$ cat config.mk
export PLATFORM = asap7
export DESIGN_NAME = conv_sram_arbiter
export DESIGN_NICKNAME = d
export VERILOG_FILES = /design/src/rtl/conv_sram_arbiter.sv
export SDC_FILE = /design/constraint.sdc
export NUM_CORES = 1
export LEC_CHECK = 0
export BUFFER_PORTS_ARGS = -buffer_cell BUFx2_ASAP7_75t_R
export CORE_ASPECT_RATIO = 1.1
export CORE_MARGIN = 1
export CORE_UTILIZATION = 43
export CORNER = BC
export CTS_BUF_LIST = BUFx2_ASAP7_75t_R
export CTS_CLUSTER_DIAMETER = 25
export DETAILED_ROUTE_END_ITERATION = 8
export PLACE_DENSITY = 0.89
export SLEW_MARGIN = 20
export SYNTH_ARGS = -nofsm -noshare
export SYNTH_HDL_FRONTEND = slang
export SYNTH_SLANG_ARGS = --single-unit
$ cat constraint.sdc
# times in ps, capacitances in fF
create_clock -name clk -period 390 [get_ports clk]
set_clock_uncertainty 5 [all_clocks]
set_input_delay 39 -clock clk [delete_from_list [all_inputs] [get_ports clk]]
set_output_delay 39 -clock clk [all_outputs]
set_load 2 [all_outputs]
$ cat src/rtl/conv_sram_arbiter.sv
// conv_sram_arbiter: shares one SRAM between a host requester and the XNOR convolution engine.
module conv_sram_arbiter #(
  parameter int BUSY_TIMEOUT = 15,
  parameter int CNT_W = 8
) (
  input  logic             clk,
  input  logic             reset_b,
  input  logic             start,
  input  logic             host_req,
  input  logic             host_we,
  input  logic [11:0]      host_addr,
  input  logic [15:0]      host_wdata,
  output logic             host_gnt,
  output logic             host_rvalid,
  output logic [15:0]      host_rdata,
  output logic             eng_run,
  input  logic             eng_busy,
  input  logic [11:0]      eng_rd_addr,
  input  logic [11:0]      eng_wr_addr,
  input  logic [15:0]      eng_wr_data,
  input  logic             eng_wr_en,
  output logic [15:0]      eng_rd_data,
  output logic [11:0]      sram_rd_addr,
  output logic [11:0]      sram_wr_addr,
  output logic [15:0]      sram_wr_data,
  output logic             sram_we,
  input  logic [15:0]      sram_rd_data,
  output logic             owner,
  output logic             done,
  output logic [CNT_W-1:0] run_count,
  output logic             timeout_err
);
  localparam logic [2:0] S_HOST      = 3'd0;
  localparam logic [2:0] S_LAUNCH    = 3'd1;
  localparam logic [2:0] S_WAIT_BUSY = 3'd2;
  localparam logic [2:0] S_ENG       = 3'd3;
  localparam logic [2:0] S_DONE      = 3'd4;
  logic [2:0] state, state_nx;
  logic [7:0] tcnt;
  logic       tmo;
  logic       in_host, in_wait, eng_end;
  assign in_host  = state == S_HOST;
  assign in_wait  = state == S_WAIT_BUSY;
  assign eng_end  = state == S_ENG && !eng_busy;
  // the BUSY_TIMEOUT-th idle wait cycle aborts the launch
  assign tmo      = in_wait && !eng_busy && tcnt == 8'(BUSY_TIMEOUT - 1);
  assign owner    = state == S_LAUNCH || in_wait || state == S_ENG;
  assign eng_run  = state == S_LAUNCH;
  assign done     = state == S_DONE;
  assign host_gnt = in_host && host_req && !start;
  assign host_rdata   = sram_rd_data;
  assign eng_rd_data  = sram_rd_data;
  assign sram_rd_addr = owner ? eng_rd_addr : host_addr;
  assign sram_wr_addr = owner ? eng_wr_addr : host_addr;
  assign sram_wr_data = owner ? eng_wr_data : host_wdata;
  assign sram_we      = owner ? eng_wr_en : host_gnt && host_we;
  always_comb begin
    state_nx = in_host                ? (start ? S_LAUNCH : S_HOST) :
               state == S_LAUNCH      ? S_WAIT_BUSY :
               in_wait                ? (eng_busy ? S_ENG : tmo ? S_HOST : S_WAIT_BUSY) :
               state == S_ENG         ? (eng_busy ? S_ENG : S_DONE) :
                                        S_HOST;
  end
  always_ff @(posedge clk or negedge reset_b) begin
    if (!reset_b) begin
      state       <= S_HOST;
      tcnt        <= '0;
      host_rvalid <= 1'b0;
      run_count   <= '0;
      timeout_err <= 1'b0;
    end else begin
      state       <= state_nx;
      host_rvalid <= host_gnt && !host_we;
      tcnt        <= (in_wait && !eng_busy && !tmo) ? tcnt + 8'd1 : 8'd0;
      if (in_host && start) timeout_err <= 1'b0;
      else if (tmo) timeout_err <= 1'b1;
      if (eng_end) run_count <= run_count + CNT_W'(1);
    end
  end
endmodule

==> impl_results.md, run 1 <==
* Remaining antenna violation count after routing at 0
* Port buffer count at roughly 130
* Clock tree buffer depth at 2
* Die Footprint at between 80 and 90 um^2
* Total net switching power at approximately 280 uW
* Routability Congestion at around 0.54
* Int Pwr at roughly 340 uW
* Antenna Cells at 0
* Final Slew Violations at 0
* Area contributors post-synth: DFFASRHQNx1, AO21x1, BUFx2
* CP arrival at between 200 and 300 ps
* Crit end category: primary output
* Reg power frac at 21.0%
* # clock sinks at 21
* Crit start category: flip-flop
* Worst vdd rail ir drop at ~3.1 mV
* Fill cell count at 313
* DRT Wirelength at approximately 640 um
* All-layer global routing usage at 8.68%
* Yosys warnings at 1
* Post-CTS setup buffer count at 0
* Cells resized by post-CTS repair at 0
* GR Overflow Total at 0
* Post-DP Area at approximately 33 um^2
* Area Growth Syn to Fin at 38.6%
* Largest net degree at the start of global routing at 26
* Area leader, netlist: DFFASRHQNx1
* Initial Util at about 45%
* CTS HTree Levels at 1
* Clock latency on the worst-skew pair at approximately 36 ps
* 1st-iter DRT viols at between 70 and 80
* Combinational Power Share at between 70 and 80%
* Min-Delay Path Class: in2reg
* Die height at about 9.8 um
* Synth cell types at 24
* Ratio of cells with drive above 1 in the final layout at between 50% and 60%
* Final Hold Fails at 0
* Outcome: completed
* Final setup fails at 0
* Fin crit share at 82.8%
* Final min period at ~320 ps
* Nets at about 410
* Core area at ~53 um^2
* Worst Path Buf+Inv at 2
* Slowest stage delay, CP at 70 ps
* Reg clk slew, reported paths at roughly 28 ps
* Slowest cell on the critical path: DFFASRHQNx1
* DRC errors left at 0
* Final instance area at approximately 33 um^2
* Setup_tns at 0 ps
* Cell Rows at 28
* Hold slack final at 12.6 ps
* Actual slew at the worst max-slew pin at roughly 77 ps
* Seq cells post-synth at 21
* DP HPWL at about 550 um
* DR vias/cell at 5.86
* WS Path Type: reg2out
* Die X at 9.13 um
* Mapped Cells at between 200 and 250
* Syn Area/Cell at between 0.1 and 0.15 um^2
* Hold buffers post-CTS at 0
* Crit path max-delay family: simple AND/OR/NAND/NOR gates
* Top Ports at around 180
* Root Buffer: BUFx2
* Sw Share at between 40 and 50%
* Cell Area, Synth at about 24 um^2
* Worst-path maximum fanout at 19
* MaxCap Viol Count at 0
* Total CTS buffers at 3
* P_leak at between 15 and 20 nW
* Vias in the first global route at about 2100
* Synth top area share at around 33%
* Routed len/inst at around 1.7 um
* CTS tree: done
* Power density cells at 18700 mW/mm^2
* RSZ-0062 raised after global routing: false
* Sequential-to-total area share from yosys stat at between 30 and 40%
* CP Cell Sequence: NAND2x2 -> NAND2x1 -> BUFx3 -> AND2x2 -> AO21x1 -> BUFx2
* WP data required at roughly 350 ps
* Global-route wire length before repair at 1010 um
* Max Fclk at 3100 MHz
* Vias at ~2200
* 1st-pass router iterations at 3
* Max-Slew Margin vs Limit at between 70% and 80%
* Clock power share at 6.3%
power by group through the flow:
stage,logic [mW],clock network (mW),registers (mW)
4_1_cts,0.455,0.0402,0.131
2_1_floorplan,0.337,0,0.120
3_5_place_dp,0.454,0,0.133
5_1_grt,0.473,0.0426,0.133
3_3_place_gp,0.450,0,0.132
6_report,0.452,0.0393,0.131
kinds of logic after synthesis:
| group | count (synthesis) | share of synthesized area, % |
|---|---|---|
| and+or+nand+nor | 71 | 27.0 |
| buffers and inverters | 61 | 16.6 |
| AOI/OAI and AO/OA | 47 | 17.7 |
| DFF | 21 | 33.1 |
| xor gates and xnor gates | 8 | 5.46 |
| other | 1 | 0.182 |
state kept, by name, indices dropped and copies added, names as in the netlist:
signal	flops
run_count	8
timeout_err	1
tcnt	8
host_rvalid	1
state	3
synthesized netlist by cell type:
library cell,number
AND2x2,19
AND3x1,24
AND4x1,4
AND5x1,1
AO21x1,41
AO32x1,1
BUFx2,40
BUFx3,3
DFFASRHQNx1,21
INVx1,17
INVx2,1
NAND2x1,5
NAND2x2,1
NOR2x1,5
OA21x2,2
OAI21x1,3
OR2x2,2
OR3x1,4
OR4x1,3
OR5x1,3
TIEHIx1,1
XNOR2x1,2
XNOR2x2,4
XOR2x2,2
per-stage QoR:
| stage | std cells | worst slack, ps | total power [mW] | util, % |
|---|---|---|---|---|
| floorplan | 229 | 191 | 0.457 | - |
| global placement | 373 | 114 | 0.582 | 61.6 |
| detailed placement | 373 | 111 | 0.587 | 61.6 |
| CTS | 377 | 66.3 | 0.626 | 62.2 |
| global route | 378 | 52.4 | 0.649 | 62.3 |
| finish | 378 | 66.9 | 0.622 | 62.3 |
path summary, 6_finish.rpt:
path	end	from	slack (ps)	cells after the start
setup / recovery	sram_rd_addr[5]	state[1]	67	6
hold / removal	host_rvalid	host_we	13	3
setup reg to reg	run_count[3]	state[2]	188	5
hold reg to reg	run_count[7]	run_count[7]	38	2
max in group asynchronous	state[0]	reset_b	351	2
min in group asynchronous	tcnt[0]	reset_b	13	2
tightest hold or removal path: cells and delay by family:
kind,cells,cell delay [ps]
AND/OR/NAND/NOR,1,13
buffers and inverters,2,15
cell usage in the layout, fill, tap and decap left out:
cell / count
AO21x1: 41
DFFASRHQNx1: 21
AO32x1: 1
AND3x1: 24
INVx4: 1
XNOR2x2: 4
NOR2x1: 5
OAI21x1: 3
OR5x1: 3
BUFx2: 133
AND2x2: 19
OR2x2: 2
AND5x1: 1
NAND2x1: 5
NAND2x2: 1
INVx1: 17
OR4x1: 3
TIEHIx1: 21
INVx2: 1
BUFx3: 2
XNOR2x1: 2
XOR2x2: 2
AND4x1: 4
OR3x1: 4
OA21x2: 2
area by class of cell:
type                       instances  area [um^2]  area share (%)
clock buffer                       3        0.219           0.656
clock inverter                     1       0.0875           0.262
inverter                          18        0.802            2.41
multi-input combinational        126         12.1            36.2
sequential                        21         7.96            23.9
tap                               56         1.63            4.90
tie                               21        0.919            2.76
timing repair buffer             132         9.65            29.0
metal layers:
layer  global-route usage (%)  part of all wire [%]  wire [um]
M3                       14.7                    40        255
M7                          0                     0          0
M5                       6.20                    12         79
M2                       17.6                    32        204
M6                       1.21                   1.4          9
M4                       4.00                    14         93
Power figures use the tool's default switching activity.
==> inputs of run 2 (changes only) <==
--- a/config.mk
+++ b/config.mk
@@ -5,15 +5,16 @@
 export SDC_FILE = /design/constraint.sdc
 export NUM_CORES = 1
 export LEC_CHECK = 0
+export ABC_AREA = 1
 export BUFFER_PORTS_ARGS = -buffer_cell BUFx2_ASAP7_75t_R
 export CORE_ASPECT_RATIO = 1.1
 export CORE_MARGIN = 1
-export CORE_UTILIZATION = 43
+export CORE_UTILIZATION = 37
 export CORNER = BC
 export CTS_BUF_LIST = BUFx2_ASAP7_75t_R
 export CTS_CLUSTER_DIAMETER = 25
 export DETAILED_ROUTE_END_ITERATION = 8
-export PLACE_DENSITY = 0.89
+export PLACE_DENSITY = 0.8
 export SLEW_MARGIN = 20
 export SYNTH_ARGS = -nofsm -noshare
 export SYNTH_HDL_FRONTEND = slang
==> constraint.sdc (replaced) <==
# times in ps, capacitances in fF
create_clock -name clk -period 285 [get_ports clk]
set_clock_uncertainty 5 [all_clocks]
set_input_delay 28.5 -clock clk [delete_from_list [all_inputs] [get_ports clk]]
set_output_delay 28.5 -clock clk [all_outputs]
set_load 2 [all_outputs]
==> run 2 against run 1 <==
Synthesized area is 8.1% higher. Final area is 7.1% higher. Via count is 4.7% higher. Worst setup slack worse by 44 ps. Worst hold slack worse by 9.0 ps. Clock-buffer cell count stayed put. First-iteration DRC count is 36% lower. Register-to-register slack worse by 83 ps. Power is 38% higher. Clock power is 27% higher. Sequential power is 14% higher. Sequential share of layout area is 1.6 points lower. Largest cell class unchanged.
==> impl_results.md, run 2 <==
* Outcome: completed
* Core area at 68.6 um^2 (+28%)
* Adder-Cell Fraction of Synth Area at 0% (unchanged)
* Worst vdd rail ir drop at 4.68 mV (+49%)
* Post-synthesis xor/xnor area fraction at 3.09% (-2.4 points)
* Max-Slew Margin vs Limit at 79.0% (+3.2 points)
* DRC errors left at 0 (unchanged)
* Final core utilization at 52.0% (-10 points)
* Routed len/inst at 1.64 um (-3.3%)
* Most common cell in the netlist: BUFx2
* Clock tree buffer depth at 2 (unchanged)
* CTS HTree Levels at 1 (unchanged)
* WP data required at 252 ps (-94 ps)
* Post-CTS setup buffer count at 0 (unchanged)
* Main combinational cell family by area after synthesis: simple AND/OR/NAND/NOR gates
* Tot Pwr at 859 uW (+38%)
* Reg2Reg Setup Slack at 105 ps (-83 ps)
* Vias at 2320 (+4.7%)
* FF-to-FF path depth at 5 (unchanged)
* Cell Area, Synth at 26.0 um^2 (+8.1%)
* Actual slew at the worst max-slew pin at 67.2 ps (-10.2 ps)
* Placed Cells at 399 (+7.0%)
* Reg clk slew, reported paths at 28 ps (about the same)
* DP HPWL at 574 um (+4.0%)
* WS Path Type: reg2out
* Largest net degree at the start of global routing at 29 (+12%)
* Worst setup margin at 22.6 ps (-44.4 ps)
* Most frequent cells in the layout: BUFx2, AO21x1, INVx1
* Max Fclk at 3810 MHz
* Vias in the first global route at 2216 (+5.9%)
* Die X at 9.99 um (+9.4%)
* Setup_tns at 0 ps (unchanged)
* Initial Util at 37.9% (-7.1 points)
* DRT Wirelength at 666 um (+3.6%)
* CP arrival at 229 ps (-50 ps)
* Top Registers: run_count x8, tcnt x8, state x3
* Mapped Cells at 223 (+6.7%)
* Antenna Cells at 0 (unchanged)
* Port buffer count at 129 (unchanged)
* Worst-path maximum fanout at 28 (+9)
* Cells resized by post-CTS repair at 0 (unchanged)
* Yosys warnings at 1 (unchanged)
* Final setup fails at 0 (unchanged)
* Routability Congestion at 0.554 (+1.7%)
* Worst Setup SP: state[0]
* Final Hold Fails at 0 (unchanged)
* Commonest non-fill, non-tap cell in the layout: BUFx2
* CTS tree: done
* RSZ-0062 raised after global routing: false
* DR vias/cell at 5.73 (-2.2%)
* Fraction of the mapped netlist area in simple logic gates at 29.9% (+2.9 points)
* Die Footprint at 108 um^2 (+20%)
* Clock latency on the worst-skew pair at 35 ps (about the same)
* 1st-iter DRT viols at 49 (-36%)
* Top Ports at 178 (unchanged)
* FFs w/ async S/R, synth at 100% (unchanged)
* Hold depth at 2 (-1)
* Remaining antenna violation count after routing at 0 (unchanged)
* Total CTS buffers at 3 (unchanged)
* Area leader, netlist: DFFASRHQNx1
* Synth top area share at 30.6% (-2.5 points)
* Seq cells post-synth at 21 (unchanged)
* Global-route wire length before repair at 1000 um (-0.79%)
* Root Buffer: BUFx2
* GR Overflow Total at 0 (unchanged)
* Syn Area/Cell at 0.117 um^2 (+1.3%)
* Area contributors post-synth: DFFASRHQNx1, AO21x1, BUFx2
* # clock sinks at 21 (unchanged)
* Final Slew Violations at 0 (unchanged)
* Min-Delay Path Class: in2reg
* Crit start category: flip-flop
* Sequential-to-total area share from yosys stat at 30.6% (-2.5 points)
* Setup WS pre-CTS at 70.9 ps (-39.6 ps)
* Synth cell types at 24 (unchanged)
* All-layer global routing usage at 7.06% (-1.6 points)
* Cell Rows at 32 (+14%)
* MaxCap Viol Count at 0 (unchanged)
* Fin crit share at 92.1%
* Die height at 10.8 um (+9.6%)
* Crit end category: primary output
* 1st-pass router iterations at 2 (-1)
* Final min period at between 200 and 300 ps
* Ys flop type: DFFASRHQNx1
* Power density cells at 24100 mW/mm^2 (+29%)
* Finished Layout Cells at 405 (+7.1%)
* Compound-Gate Fraction of Synth Area at 20.0% (+2.3 points)
* Nets at 433 (+4.6%)
* Area Growth Syn to Fin at 37.4%
* Commonest cells in the netlist: BUFx2, AO21x1, INVx1
* Ratio of cells with drive above 1 in the final layout at 51.6% (-0.25 points)
* RR Startpoint: state[2]
* HP Start: eng_busy
* P_leak at 18.9 nW (+8.3%)
[run 2: cell count changes in the layout (fill, tap and decap cells not counted), sizes merged, moves of 3 or more]
cell	change
AND3	-4
OR5	-3
OR4	-3
OR3	-4
XOR2	+3
AOI21	+5
NOR2	+11
XNOR2	-6
INV	+7
NAND3	+4
AO21	+4
NAND2	+7
[run 2: critical path, stage by stage, from the launching register on]
cell and delay (ps):
DFFASRHQNx1 60, NAND2x2 17, AND2x4 27, INVx5 23, AND2x2 24, AO21x1 16, BUFx2 16
[run 2: cell type report]
type,count,area [um^2]
Clock buffer,3,0.219
Timing Repair Buffer,133,9.72
Tie cell,21,0.919
Fill cell,359,32.9
Inverter,25,1.18
Sequential cell,21,7.96
Tap cell,64,1.87
Multi-Input combinational cell,137,13.8
Clock inverter,1,0.0583
[run 2: worst paths after layout]
check	end
setup / recovery	sram_wr_addr[0]
min in group asynchronous	run_count[4]
hold reg to reg	timeout_err
max in group asynchronous	tcnt[7]
hold / removal	state[0]
setup reg to reg	run_count[5]
[run 2: per-stage QoR]
step / hold slack [ps] / cell area (um^2)
2_1_floorplan: 6.60 / 26.9
3_3_place_gp: 34.4 / 35.3
3_5_place_dp: 34.6 / 35.3
4_1_cts: 3.20 / 35.7
5_1_grt: 3.07 / 35.7
6_report: 3.61 / 35.7
[run 2: cell families after synthesis]
| kind of cell | count (synthesis) |
|---|---|
| AOI/OAI and AO/OA | 55 |
| xor gates and xnor gates | 5 |
| buffers and inverters | 64 |
| DFF | 21 |
| other | 1 |
| and+or+nand+nor | 77 |
[run 2: power by group]
part           switching, mW  internal, mW  leakage, nW
sequential            0.0298         0.119         2.24
clock                 0.0344        0.0156        0.163
combinational          0.329         0.331         16.5
[run 2: what timing repair did]
action	CTS	global route
hold buffers	2	0
endpoints found under the setup margin	0	0
hold endpoints to repair	22	0
[run 2: layer usage]
layer  vias to the layer above  track usage, %  routed length (um)
M7                           -               0                   0
M6                           0           0.362                   2
M5                          15            2.86                  58
M4                          82            3.11                 112
M3                         177            13.6                 274
M2                        1137            14.8                 218
M1                         909               -                   -
==> inputs of run 3 (changes only) <==
--- a/config.mk
+++ b/config.mk
@@ -6,15 +6,14 @@
 export NUM_CORES = 1
 export LEC_CHECK = 0
 export ABC_AREA = 1
-export BUFFER_PORTS_ARGS = -buffer_cell BUFx2_ASAP7_75t_R
 export CORE_ASPECT_RATIO = 1.1
 export CORE_MARGIN = 1
-export CORE_UTILIZATION = 37
+export CORE_UTILIZATION = 45
 export CORNER = BC
-export CTS_BUF_LIST = BUFx2_ASAP7_75t_R
 export CTS_CLUSTER_DIAMETER = 25
 export DETAILED_ROUTE_END_ITERATION = 8
-export PLACE_DENSITY = 0.8
+export DONT_BUFFER_PORTS = 1
+export SKIP_LAST_GASP = 1
 export SLEW_MARGIN = 20
 export SYNTH_ARGS = -nofsm -noshare
 export SYNTH_HDL_FRONTEND = slang
==> run 3 against run 2 <==
Register-to-register slack better by 2 ps. Clock power up 5.2%. Final area down 26%. Critical path depth down 1. Critical path type unchanged.
==> impl_results.md, run 3 (same netlist as run 2, synthesis figures left out) <==
* Worst Setup SP: state[0]
* Reg clk slew, reported paths at 26 ps (-2 ps)
* Power density cells at 25900 mW/mm^2 (+7.6%)
* Fin crit share at 85.6% (-6.5 points)
* Die height at 9.97 um (-7.6%)
* Initial Util at 46.2% (+8.3 points)
* Top Registers: run_count x8, tcnt x8, state x3
* Nets at 310 (-28%)
* WL M2 at 186 um (-15%)
* Largest net degree at the start of global routing at 29 (unchanged)
* Worst-path maximum fanout at 28 (unchanged)
* Commonest non-fill, non-tap cell in the layout: AO21x1
* Final min period at 244 ps (-18.5 ps)
* FF-to-FF path depth at 5 (unchanged)
* Finished Layout Cells at 276 (-32%)
* Routability Congestion at 0.550 (-0.65%)
* RR Startpoint: state[2]
* Vias in the first global route at 1746 (-21%)
* GR Overflow Total at 0 (unchanged)
* Vias at 1851 (-20%)
* Multi-input logic area at 13.8 um^2 (unchanged)
* CP endpoint: sram_wr_addr[4]
* Cell Rows at 29 (-9.4%)
* Final Slew Violations at 0 (unchanged)
* Min-Delay Path Class: in2reg
* Root Buffer: BUFx2
* DP HPWL at 465 um (-19%)
* Outcome: completed
* WS Path Type: reg2out
* CP arrival at 210 ps (-19 ps)
* Total CTS buffers at 3 (unchanged)
* Final Hold Fails at 0 (unchanged)
* Actual slew at the worst max-slew pin at 67.5 ps (+0.344 ps)
* WP data required at 252 ps (about the same)
* Slowest cell on the critical path: DFFASRHQNx1
* Setup_tns at 0 ps (unchanged)
* Fill cell count at 307 (-14%)
* CTS HTree Levels at 1 (unchanged)
* Clock latency on the worst-skew pair at 34 ps (about the same)
* Crit start category: flip-flop
* DR vias/cell at 6.71 (+17%)
* Worst vdd rail ir drop at 4.60 mV (-1.7%)
* Placed Cells at 264 (-34%)
* WL M3 at 212 um (-23%)
* All-layer global routing usage at 6.85% (-0.22 points)
* 1st-iter DRT viols at 46 (-6.1%)
* Die X at 9.24 um (-7.5%)
* Area Growth Syn to Fin at 2.24%
* Slowest stage delay, CP at 60 ps (about the same)
* MaxCap Viol Count at 0 (unchanged)
* Global-route wire length before repair at 817 um (-18%)
* Antenna Cells at 0 (unchanged)
* Max Fclk at 4100 MHz (+7.6%)
* Top Ports at 178 (unchanged)
* Crit end category: primary output
* Core area at 56.2 um^2 (-18%)
* Cells resized by post-CTS repair at 0 (unchanged)
* DRT Wirelength at 551 um (-17%)
* # clock sinks at 21 (unchanged)
* Remaining antenna violation count after routing at 0 (unchanged)
* M4 Routed Length at 89 um (-21%)
* CTS tree: done
* Final setup fails at 0 (unchanged)
* CP Cell Sequence: NAND2x2 -> AND2x4 -> INVx5 -> AND2x2 -> AO21x1
* Post-DP Area at 25.7 um^2 (-27%)
* Die Footprint at 92.1 um^2 (-14%)
* DRC errors left at 0 (unchanged)
* RR Endpoint: run_count[5]
* Clock tree buffer depth at 2 (unchanged)
* Reg2Reg Setup Slack at 108 ps (+2 ps)
* Most frequent cells in the layout: AO21x1, INVx1, DFFASRHQNx1, TIEHIx1, AND3x1
* 1st-pass router iterations at 2 (unchanged)
* Max-Slew Margin vs Limit at 78.9% (-0.11 points)
* Ratio of cells with drive above 1 in the final layout at 24.3% (-27 points)
* Port buffer count at 0 (-100%)
* Routed len/inst at 2.00 um (+21%)
* Post-CTS setup buffer count at 0 (unchanged)
* Seq. cell area at 7.96 um^2 (unchanged)
* RSZ-0062 raised after global routing: false
* Hold buffers post-CTS at 7 (+5)
* P_leak at 13.4 nW (-29%)
* Final instance area at 26.6 um^2 (-26%)
-- run 3: cell types whose count changed in the layout (fill, tap and decap cells not counted), sizes merged --
| cell | delta |
|---|---|
| INV | -1 |
| BUF | -122 |
-- run 3: worst min-delay path by stage --
stage,to,depth (start not counted),startpoint,slack (ps)
global placement,tcnt[6],0,reset_b,7
CTS,state[0],2,eng_busy,0.5
detailed placement,run_count[5],0,reset_b,7
global route,timeout_err,3,start,4
floorplan,host_rvalid,0,reset_b,7
finish,state[2],3,eng_busy,5
-- run 3: through the flow --
stage | setup WS (ps) | power (mW) | hold WS [ps] | util, %
after floorplan | 92.5 | 0.642 | 6.60 | -
after global placement | 82.5 | 0.637 | 7.23 | 45.7
after detailed placement | 81.1 | 0.637 | 7.19 | 45.7
after CTS | 39.3 | 0.692 | 0.496 | 47.1
after global routing | 31.5 | 0.716 | 3.95 | 47.2
final | 41.1 | 0.687 | 5.47 | 47.2
-- run 3: worst max-delay path, delay by kind of cell (launching register included) --
family	cells	cell delay, ps
and+or+nand+nor	3	70
DFF	1	60
buffers and inverters	1	21
AOI/OAI and AO/OA	1	20
-- run 3: where the power goes --
part / internal (mW) / leakage [nW] / total [mW] / switching [mW]
clock network: 0.0188 / 0.174 / 0.0526 / 0.0337
logic: 0.202 / 11.0 / 0.487 / 0.285
registers: 0.119 / 2.24 / 0.148 / 0.0285
total: 0.340 / 13.4 / 0.687 / 0.347
-- run 3: routing by layer --
metal  global-route usage [%]  part of all wire [%]  vias up
M1                          -                     -      663
M2                       14.1                    34      907
M3                       12.1                    38      167
M4                       3.77                    16       83
M5                       3.38                    11       29
M6                      0.916                  0.91        2
M7                          0                     0        -
-- run 3: cell type report --
type	count	area share, %
Clock buffer	4	1.10
Multi-Input combinational cell	137	51.8
Timing Repair Buffer	10	2.85
Sequential cell	21	30.0
Tie cell	21	3.46
Inverter	25	4.45
Tap cell	58	6.37
